**config.mk**
```make
export PLATFORM = asap7
export DESIGN_NAME = uart_rx
export DESIGN_NICKNAME = d
export VERILOG_FILES = /design/src/rtl/uart_rx.sv
export SDC_FILE = /design/constraint.sdc
export NUM_CORES = 1
export LEC_CHECK = 0
export ABC_AREA = 1
export BUFFER_PORTS_ARGS = -buffer_cell BUFx4_ASAP7_75t_R
export CORE_MARGIN = 0.75
export CORE_UTILIZATION = 30
export CORNER = TC
export DETAILED_ROUTE_END_ITERATION = 10
export PLACE_DENSITY = 0.49
export SYNTH_ARGS = -nofsm -noshare
export SYNTH_HDL_FRONTEND = slang
export SYNTH_SLANG_ARGS = --single-unit
```
**constraint.sdc**
```tcl
# times in ps, capacitances in fF
create_clock -name clk -period 400 [get_ports clk]
set_input_delay 20 -clock clk [delete_from_list [all_inputs] [get_ports clk]]
set_output_delay 20 -clock clk [all_outputs]
set_load 10 [all_outputs]
```
**src/rtl/uart_rx.sv**
```systemverilog
// UART receiver: 2-flop synchronised rx line, 8 data bits LSB first, optional parity, 1 stop bit.
// Received bytes sit in a single-entry valid/ready register; error conditions are one-cycle pulses.
module uart_rx #(
  parameter int unsigned CLKS_PER_BIT = 16,
  parameter bit          PARITY_EN    = 1'b0,
  parameter bit          PARITY_ODD   = 1'b0
) (
  input  logic       clk,
  input  logic       rst,
  input  logic       rx_i,
  output logic [7:0] rx_data_o,
  output logic       rx_valid_o,
  input  logic       rx_ready_i,
  output logic       frame_err_o,
  output logic       parity_err_o,
  output logic       overrun_o,
  output logic       busy_o
);

  localparam int unsigned   CW      = $clog2(CLKS_PER_BIT);
  localparam int unsigned   HALF    = CLKS_PER_BIT / 2;
  localparam logic [CW-1:0] HALF_M1 = CW'(HALF - 1);
  localparam logic [CW-1:0] LAST    = CW'(CLKS_PER_BIT - 1);
  localparam logic [CW-1:0] CNT_ONE = CW'(1);

  typedef enum logic [2:0] {
    IDLE      = 3'd0,
    START     = 3'd1,
    DATA      = 3'd2,
    PARITY    = 3'd3,
    STOP      = 3'd4,
    WAIT_IDLE = 3'd5
  } state_t;

  function automatic logic calc_parity(input logic [7:0] data, input logic odd);
    return (^data) ^ odd;
  endfunction

  state_t        state_r;
  logic [1:0]    sync_r;
  logic [CW-1:0] cnt_r;
  logic [2:0]    idx_r;
  logic [7:0]    shift_r;
  logic          par_r;
  logic [7:0]    data_r;
  logic          valid_r;
  logic          frame_err_r;
  logic          parity_err_r;
  logic          overrun_r;
  logic          rx_s;
  logic          parity_bad_s;

  assign rx_s         = sync_r[1];
  assign parity_bad_s = (PARITY_EN != 1'b0) && (par_r != calc_parity(shift_r, PARITY_ODD));

  // Synchroniser, bit-timing FSM and output register; idle-high line resets the flops to 1.
  always_ff @(posedge clk) begin
    if (rst) begin
      state_r      <= IDLE;
      sync_r       <= 2'b11;
      cnt_r        <= '0;
      idx_r        <= 3'd0;
      shift_r      <= 8'h00;
      par_r        <= 1'b0;
      data_r       <= 8'h00;
      valid_r      <= 1'b0;
      frame_err_r  <= 1'b0;
      parity_err_r <= 1'b0;
      overrun_r    <= 1'b0;
    end else begin
      sync_r       <= {sync_r[0], rx_i};
      frame_err_r  <= 1'b0;
      parity_err_r <= 1'b0;
      overrun_r    <= 1'b0;
      if (valid_r && rx_ready_i) begin
        valid_r <= 1'b0;
      end
      case (state_r)
        IDLE: begin
          if (!rx_s) begin
            state_r <= START;
            cnt_r   <= '0;
          end
        end
        // Half-bit sample rejects glitches and aligns data samples to mid-bit.
        START: begin
          if (cnt_r == HALF_M1) begin
            cnt_r <= '0;
            idx_r <= 3'd0;
            state_r <= rx_s ? IDLE : DATA;
          end else begin
            cnt_r <= cnt_r + CNT_ONE;
          end
        end
        DATA: begin
          if (cnt_r == LAST) begin
            cnt_r   <= '0;
            shift_r <= {rx_s, shift_r[7:1]};
            idx_r   <= idx_r + 3'd1;
            if (idx_r == 3'd7) begin
              state_r <= (PARITY_EN != 1'b0) ? PARITY : STOP;
            end
          end else begin
            cnt_r <= cnt_r + CNT_ONE;
          end
        end
        PARITY: begin
          if (cnt_r == LAST) begin
            cnt_r   <= '0;
            par_r   <= rx_s;
            state_r <= STOP;
          end else begin
            cnt_r <= cnt_r + CNT_ONE;
          end
        end
        // Framing error outranks parity error; a good byte loads unless the register is still full.
        STOP: begin
          if (cnt_r == LAST) begin
            cnt_r <= '0;
            if (!rx_s) begin
              frame_err_r <= 1'b1;
              state_r     <= WAIT_IDLE;
            end else if (parity_bad_s) begin
              parity_err_r <= 1'b1;
              state_r      <= IDLE;
            end else begin
              if (!valid_r || rx_ready_i) begin
                data_r  <= shift_r;
                valid_r <= 1'b1;
              end else begin
                overrun_r <= 1'b1;
              end
              state_r <= IDLE;
            end
          end else begin
            cnt_r <= cnt_r + CNT_ONE;
          end
        end
        WAIT_IDLE: begin
          if (rx_s) begin
            state_r <= IDLE;
          end
        end
        default: begin
          state_r <= IDLE;
          cnt_r   <= '0;
        end
      endcase
    end
  end

  assign rx_data_o    = data_r;
  assign rx_valid_o   = valid_r;
  assign frame_err_o  = frame_err_r;
  assign parity_err_o = parity_err_r;
  assign overrun_o    = overrun_r;
  assign busy_o       = (state_r != IDLE);

endmodule

```
After elaboration in Yosys (flattened, before gate mapping)

Cells that the tools add are included.

Flip-flop bits (word level): 31
Logic and storage cells: 68

Add/sub/neg operators: 2
Eq/ne operators: 15
Mux-type cells: 24
Bitwise gates (word level): 4
Reductions and logical operators: 14

Operators by type and width:

| operator                                      | number |
|---|---|
| 2-to-1 mux 3 bit                              | 10 |
| case mux 3 bit (6 select lines)               | 1 |
| case mux 4 bit (4 select lines)               | 1 |
| inequality test 2 bit, second input constant  | 7 |
| 2-to-1 mux 4 bit                              | 3 |
| == test 3 bit, second input constant          | 3 |
| 2-to-1 mux 1 bit                              | 7 |
| AND reduction 7 bit                           | 1 |
| == test 3 x 2 -> 1 bit, second input constant | 2 |
| case mux 3 bit (2 select lines)               | 1 |
| OR reduction 3 bit                            | 2 |
| adder 4 x 1 -> 4 bit, second input constant   | 1 |
| == test 4 x 3 -> 1 bit, second input constant | 1 |
| == test 4 bit, second input constant          | 1 |
| NOT 1 bit                                     | 4 |
| AND reduction 2 bit                           | 2 |
| AND reduction 4 bit                           | 1 |
| OR reduction 4 bit                            | 1 |
| adder 3 x 1 -> 3 bit, second input constant   | 1 |
| == test 3 x 1 -> 1 bit, second input constant | 1 |
| logical NOT 3 bit                             | 1 |
| AND reduction 3 bit                           | 1 |
| nonzero test 3 bit                            | 1 |
| 2-to-1 mux 2 bit                              | 1 |
| other kinds (4)                               | 4 |

Depth between registers and ports, before layout

Gate-level depths: netlist (run 1).

Depth after elaboration: 6
Mapped depth: 8

Least setup slack after synthesis (run 1)

OpenSTA, ideal clock, no wires.

Path type: flip-flop to flip-flop
Start point: reg cnt_r[0]
End point: reg data_r[5], in the netlist rx_data_o[5]
Arrival time: 224.6 ps
Setup slack: 154.7 ps
Stages on the path, launching flop included: 8
Path buffers: 1
Period minus slack after synthesis: 245.3 ps
Cell sequence: DFFHQNx1 NOR2x2 NAND3x2 INVx5 NAND3x2 BUFx12f OAI21x1 AOI21x1

Cells in the longest elaborated chain, start to end: 2

Ends and longest elaborated chain:

| item                                 | RTL line | RTL |
|---|---|---|
| start, declared                      | 41       | `logic [CW-1:0] cnt_r;` |
| start signal, assigned               | 92       | `cnt_r <= cnt_r + CNT_ONE;` |
| start signal, assigned               | 104      | `cnt_r <= cnt_r + CNT_ONE;` |
| start signal, assigned               | 113      | `cnt_r <= cnt_r + CNT_ONE;` |
| == test 4 bit                        | 118      | `if (cnt_r == LAST) begin` |
| AND reduction 4 bit (no source line) | -        |  |
| end signal, assigned                 | 128      | `data_r <= shift_r;` |
| end, declared                        | 45       | `logic [7:0] data_r;` |

Every way passes these cells.
A chain may end at the register's enable or synchronous reset.

Final worst setup path (run 1)

Start point: reg state_r[2]
End point: reg shift_r[2]

Cells in the longest elaborated chain, start to end: 2

Ends and longest elaborated chain:

| item                                 | RTL line | RTL |
|---|---|---|
| start, declared                      | 39       | `state_t state_r;` |
| start signal, assigned               | 90       | `state_r <= rx_s ? IDLE : DATA;` |
| start signal, assigned               | 101      | `state_r <= (PARITY_EN != 1'b0) ? PARITY : STOP;` |
| == test 3 x 2 -> 1 bit               | 78       | `case (state_r)` |
| AND reduction 2 bit (no source line) | -        |  |
| end signal, assigned                 | 98       | `shift_r <= {rx_s, shift_r[7:1]};` |
| end, declared                        | 43       | `logic [7:0] shift_r;` |

Every way passes these cells.

==> summary.md, run 1 <==
| Metric | Value |
|---|---|
| Status | complete, no violations |
| Reg power frac | 50.9% |
| RSZ-0062 raised after global routing | false |
| All-Layer GR Usage | 4.32% |
| Post-Syn Instances | 186 |
| Post-CTS Setup Bufs | 0 |
| Starting Density | 30.3% |
| Tightest Hold Check Type | primary input to flop |
| Layout Cells excl Fill | 269 |
| Slew Limit Fails | 0 |
| Switching power of the nets | 0.0584 mW |
| Hold path start | rst |
| Placer Congestion | 0.499 |
| CTS buffer count | 5 |
| CTS tree | built |
| P_int | 0.133 mW |
| I/O pin cnt | 17 |
| Max cap viols | 0 |
| Fill count | 388 |
| Critical path type | flop to flop |
| Reg2reg start | state_r[2] |
| Clock share of power | 30.6% |
| Die area | 110 um^2 |
| Post-route ant nets | 0 |
| Via density | 5.28 |
| F_max | 3460 MHz |
| Netlist cell types | 30 |
| Placed Cells | 259 |
| Leakage power | 25.6 nW |
| Final hold violations | 0 |
| Worst vdd ir | 1.40 mV |
| Internal reg-to-reg setup slack | 111 ps |
| Die span in y | 10.5 um |
| Setup violators final | 0 |
| Post-cts resize count | 0 |
| Clock root buffer | BUFx2 |
| CTS Buffer Depth | 2 |
| Commonest cells after routing, fill and taps aside | INVx1 (31), DFFHQNx1 (31), OA21x2 (20) |
| DRT iter0 DRCs | 32 |
| Chip width | 10.5 um |
| Period utilisation layout | 72.2% |
| DP HPWL | 261 um |
| Setup crit end kind | flop |
| Cell Area, Synth | 24.2 um^2 |
| Hold buffer count at CTS | 3 |
| Worst Hold Path EP | idx_r[2] |
| Number of global-route vias before repair | 1402 |
| Cell Rows | 33 |
| Global route overflow | 0 |
| Share of layout cells above drive strength 1 | 31.0% |
| Synth Warn # | 1 |
| Worst setup SP type | flop |
| Clock tree sinks | 31 |
| Largest net degree at the start of global routing | 24 |
| Fin Clk Skew | 3.72 ps |
| Synthesized area per cell | 0.130 um^2 |
| Combinational power share | 18.6% |
| Crit path required time | 439 ps |
| H-tree Lvls | 2 |
| FF-to-FF path depth | 6 |
| Hold path depth | 3 |
| CP max FO | 12 |
| Post-layout minimum cycle time | 289 ps |
| Core area | 79.9 um^2 |
| R2r endpoint | shift_r[2] |
| Nets | 207 |
| Drt wl/cell | 1.27 um |
| Clock Latency Late Sink | 50 ps |
| Port-buffer cells | 15 |
| Switch share | 30.5% |
| Drt pass-1 iters | 3 |
| Reg clk slew, reported paths | 29 ps |
| Arr. time, crit path | 327 ps |
| Cell Pwr Density | 6950 nW/um^2 |
| Ant diodes | 0 |
| Max-slew headroom | 32.8% |
| Critical path launch point | state_r[2] |
| Worst Tran Pin Value | 215 ps |
| DR vias | 1421 |
| Total negative slack | 0 ps |
| #FFs+latches synth | 31 |
| Register area share after synthesis | 37.4% |
| Global-route wire length before repair | 609 um |
| Layout area overhead | 14.2% |
| DR DRC count | 0 |
| Synth Net Count | 190 |
| Final WL | 341 um |
## worst max path at each step
| stage | to | cells after the start |
|---|---|---|
| global route | shift_r[2] | 6 |
| CTS | shift_r[6] | 6 |
| detailed placement | shift_r[2] | 6 |
| finish | shift_r[2] | 6 |
| floorplan | rx_data_o[5] | 7 |
| global placement | shift_r[0] | 6 |
## cell usage after synthesis
| master | instances | area share, % |
|---|---|---|
| BUFx6f | 2 | 1.2 |
| NAND3x1 | 5 | 3.3 |
| NOR2x1 | 12 | 4.3 |
| BUFx12f | 1 | 1.1 |
| AND3x1 | 6 | 2.2 |
| AO21x1 | 2 | 0.72 |
| OR2x2 | 1 | 0.36 |
| AND2x4 | 1 | 0.60 |
| AOI21x1 | 18 | 8.7 |
| INVx5 | 1 | 0.42 |
| TIELOx1 | 1 | 0.18 |
| OA21x2 | 20 | 8.4 |
| OA211x2 | 1 | 0.48 |
| BUFx2 | 4 | 1.2 |
| NOR2x2 | 3 | 1.8 |
| NAND2x1 | 15 | 5.4 |
| AND4x2 | 1 | 0.48 |
| XNOR2x2 | 1 | 0.66 |
| NAND3x2 | 2 | 2.4 |
| NAND2x2 | 2 | 1.2 |
| AND2x2 | 1 | 0.36 |
| BUFx3 | 1 | 0.36 |
| INVx1 | 31 | 5.6 |
| AOI211x1 | 1 | 0.72 |
| OAI21x1 | 17 | 8.2 |
| INVx2 | 2 | 0.48 |
| DFFHQNx1 | 31 | 37 |
| INVx4 | 1 | 0.36 |
| NOR3x1 | 1 | 0.66 |
| INVx8 | 1 | 0.60 |
## worst max-delay path: stages, from the launching register on
cell      delay [ps]
DFFHQNx1          88
INVx4             28
NOR2x1            24
NAND2x2           24
NOR2x2            32
INVx1             45
OA21x2            33
## sequential cells by signal, summed over array words and instances (netlist names)
register / flops
rx_data_o: 8
shift_r: 8
cnt_r: 4
idx_r: 3
state_r: 3
sync_r: 2
frame_err_o: 1
overrun_o: 1
rx_valid_o: 1
## routing by layer
metal	vias up	wire length, um	GRT usage [%]
M6	0	0	0
M4	14	22	1.84
M5	0	10	1.69
M3	35	155	7.91
M7	-	0	0
M1	619	-	-
M2	753	152	9.82
## area by class of cell
type / count / area (um^2) / share of cell area [%]
clock buffer: 7 / 0.685 / 2.48
multi-input combinational: 110 / 12.3 / 44.7
inverter: 36 / 1.81 / 6.55
tie: 1 / 0.0437 / 0.158
sequential: 31 / 9.04 / 32.8
tap: 66 / 1.92 / 6.97
timing repair buffer: 18 / 1.75 / 6.34
## power by group through the flow
stage | Sequential (mW) | Clock, mW | Combinational [mW]
final | 0.0976 | 0.0586 | 0.0356
after global routing | 0.0977 | 0.0634 | 0.0378
after CTS | 0.0976 | 0.0602 | 0.0359
after detailed placement | 0.102 | 0 | 0.0353
after global placement | 0.102 | 0 | 0.0354
after floorplan | 0.101 | 0 | 0.0311
## metrics by stage
step / setup slack [ps] / utilization [%] / power [mW] / instance area (um^2) / hold slack, ps
3_5_place_dp: 111 / 33.4 / 0.137 / 26.7 / 46.1
5_1_grt: 98.5 / 34.6 / 0.199 / 27.6 / 3.87
3_3_place_gp: 114 / 33.4 / 0.137 / 26.7 / 45.8
6_report: 111 / 34.6 / 0.192 / 27.6 / 7.32
4_1_cts: 110 / 34.6 / 0.194 / 27.6 / 5.43
2_1_floorplan: 155 / - / 0.132 / 24.2 / 30.1
## cell families after synthesis
kind of cell           synth area share (%)
other                                 0.181
XOR/XNOR                              0.663
AND/OR/NAND/NOR                        23.2
buffers and inverters                  11.3
AO/OA/AOI/OAI                          27.3
flip-flops                             37.4
Power figures use the tool's default switching activity.
==> run 2, diff against run 1 <==
--- a/config.mk
+++ b/config.mk
@@ -11,7 +11,7 @@
 export CORE_UTILIZATION = 30
 export CORNER = TC
 export DETAILED_ROUTE_END_ITERATION = 10
-export PLACE_DENSITY = 0.49
+export PLACE_DENSITY = 0.51
 export SYNTH_ARGS = -nofsm -noshare
 export SYNTH_HDL_FRONTEND = slang
 export SYNTH_SLANG_ARGS = --single-unit
==> constraint.sdc (replaced) <==
# times in ps, capacitances in fF
create_clock -name clk -period 250 [get_ports clk]
set_input_delay 12.5 -clock clk [delete_from_list [all_inputs] [get_ports clk]]
set_output_delay 12.5 -clock clk [all_outputs]
set_load 10 [all_outputs]
==> run 2 against run 1 <==
Against the previous run: total power is 68% higher; first-iteration DRC count down 50%; largest cell class unchanged; highest routed layer unchanged; global-route usage rose by 0.22 points.
==> summary.md, run 2 (synthesis gave the netlist of run 1 again) <==
| Metric | Value |
|---|---|
| Status | complete, no violations |
| I/O pin cnt | 17 |
| Worst Hold Path EP | idx_r[0] |
| Clock Latency Late Sink | 51 ps |
| Worst setup SP type | flop |
| Largest net degree at the start of global routing | 19 |
| Clock tree sinks | 31 |
| Commonest cells after routing, fill and taps aside | INVx1 (30), DFFHQNx1 (29), OA21x2 (20) |
| Reg clk slew, reported paths | 31 ps |
| DP HPWL | 273 um |
| Combinational power share | 21.6% |
| R2r endpoint | shift_r[1] |
| CTS buffer count | 5 |
| Tightest Hold Check Type | primary input to flop |
| Worst setup margin | 8.48 ps |
| RSZ-0062 raised after global routing | true |
| Setup crit end kind | flop |
| Total power draw | 0.323 mW |
| Setup violators final | 0 |
| Ant diodes | 0 |
| H-tree Lvls | 2 |
| Fill count | 400 |
| Post-layout minimum cycle time | 242 ps |
| Worst vdd ir | 1.92 mV |
| Global route overflow | 0 |
| Number of global-route vias before repair | 1427 |
| Max cap viols | 0 |
| Hold path start | rst |
| Leakage power | 29.5 nW |
| Final hold violations | 0 |
| Drt wl/cell | 1.26 um |
| Port-buffer cells | 15 |
| Period utilisation layout | 96.6% |
| Max-slew headroom | 76.9% |
| All-Layer GR Usage | 4.54% |
| Chip width | 10.5 um |
| Reg2reg start | state_r[1] |
| FF-to-FF path depth | 7 |
| Wire length on M3 | 169 um |
| Nets | 226 |
| Drt pass-1 iters | 2 |
| Slew Limit Fails | 0 |
| P_int | 0.224 mW |
| Internal reg-to-reg setup slack | 8 ps |
| Fin Clk Skew | 4.62 ps |
| DR vias | 1508 |
| Final core utilization | 37.0% |
| Die area | 110 um^2 |
| Switch share | 30.8% |
| DR DRC count | 0 |
| Crit path required time | 290 ps |
| Die span in y | 10.5 um |
| WL M2 | 149 um |
| Via density | 5.22 |
| WL M4 | 31 um |
| Starting Density | 30.3% |
| CTS Buffer Depth | 2 |
| Core area | 79.9 um^2 |
| Clock root buffer | BUFx2 |
| Switching power of the nets | 0.0994 mW |
| Post-route ant nets | 0 |
| Share of layout cells above drive strength 1 | 39.0% |
| Cell Pwr Density | 10900 nW/um^2 |
| F_max | 4140 MHz |
| Layout area overhead | 22.3% |
| Worst Tran Pin Value | 73.8 ps |
| Reg power frac | 47.9% |
| DRT iter0 DRCs | 16 |
| Global-route wire length before repair | 630 um |
| Critical path type | flop to flop |
| Pre-CTS setup slack | 5.57 ps |
| Most common cell after layout, fill and taps aside | INVx1 |
| Hold WS | 4.31 ps |
| CTS tree | built |
| Final WL | 363 um |
| Arr. time, crit path | 282 ps |
| CP max FO | 8 |
| Hold path depth | 4 |
| Total negative slack | 0 ps |
| Clock share of power | 30.5% |
| Cell Rows | 33 |
| Placer Congestion | 0.520 |
run 2: cell types whose count changed in the layout (fill, tap and decap cells not counted):
cell / before / now
BUFx3: 0 / 14
BUFx2: 8 / 10
BUFx6f: 0 / 2
DFFHQNx1: 31 / 29
DFFHQNx2: 0 / 2
BUFx4f: 1 / 2
INVx1: 31 / 30
INVx2: 2 / 3
INVx3: 0 / 1
NOR2x1: 12 / 11
NOR2x2: 3 / 4
run 2: repair_timing:
| action | 4_1_cts | 5_1_grt |
|---|---|---|
| endpoints found under the hold margin | 10 | 1 |
| setup buffers | 1 | 1 |
| hold buffers | 4 | 1 |
| setup endpoints to repair | 1 | 2 |
| cloned | 0 | 0 |
| gates resized for setup | 2 | 3 |
run 2: worst max path at each step:
| stage | start | end | slack (ps) | depth (start not counted) |
|---|---|---|---|---|
| after global routing | state_r[0] | rx_data_o[4] | -1 | 6 |
| after global placement | state_r[0] | state_r[1] | 6 | 7 |
| final | state_r[1] | shift_r[1] | 8 | 7 |
| after detailed placement | state_r[1] | state_r[1] | 6 | 7 |
| after floorplan | cnt_r[0] | rx_data_o[5] | 5 | 7 |
| after CTS | state_r[0] | busy_o | 0.6 | 4 |
run 2: cell type report:
type	instances	area [um^2]	share of cell area (%)
flip-flops and latches	31	9.07	30.7
clock inverters	1	0.0729	0.247
multi-input cells	110	12.4	42.0
tie cells	1	0.0437	0.148
clock buffers	7	0.685	2.32
inverters	36	1.82	6.17
repair buffers	37	3.53	11.9
well taps	66	1.92	6.51
run 2: layer usage:
layer  share of wire, %  up-vias  track usage, %
M4                  8.5       14            2.02
M7                    0        -               0
M5                  3.3        0            1.76
M2                   41      783            10.4
M1                    -      658               -
M6                    0        0               0
M3                   47       53            8.19
run 2: worst max-delay path, cell delays in order, from the launching register on:
cell and delay [ps]:
DFFHQNx2 74, BUFx3 28, NOR2x1 20, NAND2x2 18, NOR2x2 19, BUFx4f 26
OA21x2 23, OA21x2 21
run 2: stage by stage:
stage	cells	cell area (um^2)
after floorplan	186	24.2
after global placement	274	28.1
after detailed placement	274	28.1
after CTS	287	29.3
after global routing	289	29.6
final	289	29.6
run 2: power by group through the flow:
stage               registers (mW)  logic, mW  clock network, mW
floorplan                    0.162     0.0498                  0
global placement             0.161     0.0665                  0
detailed placement           0.161     0.0661                  0
CTS                          0.155     0.0674              0.102
global route                 0.155     0.0732              0.106
finish                       0.155     0.0699             0.0985
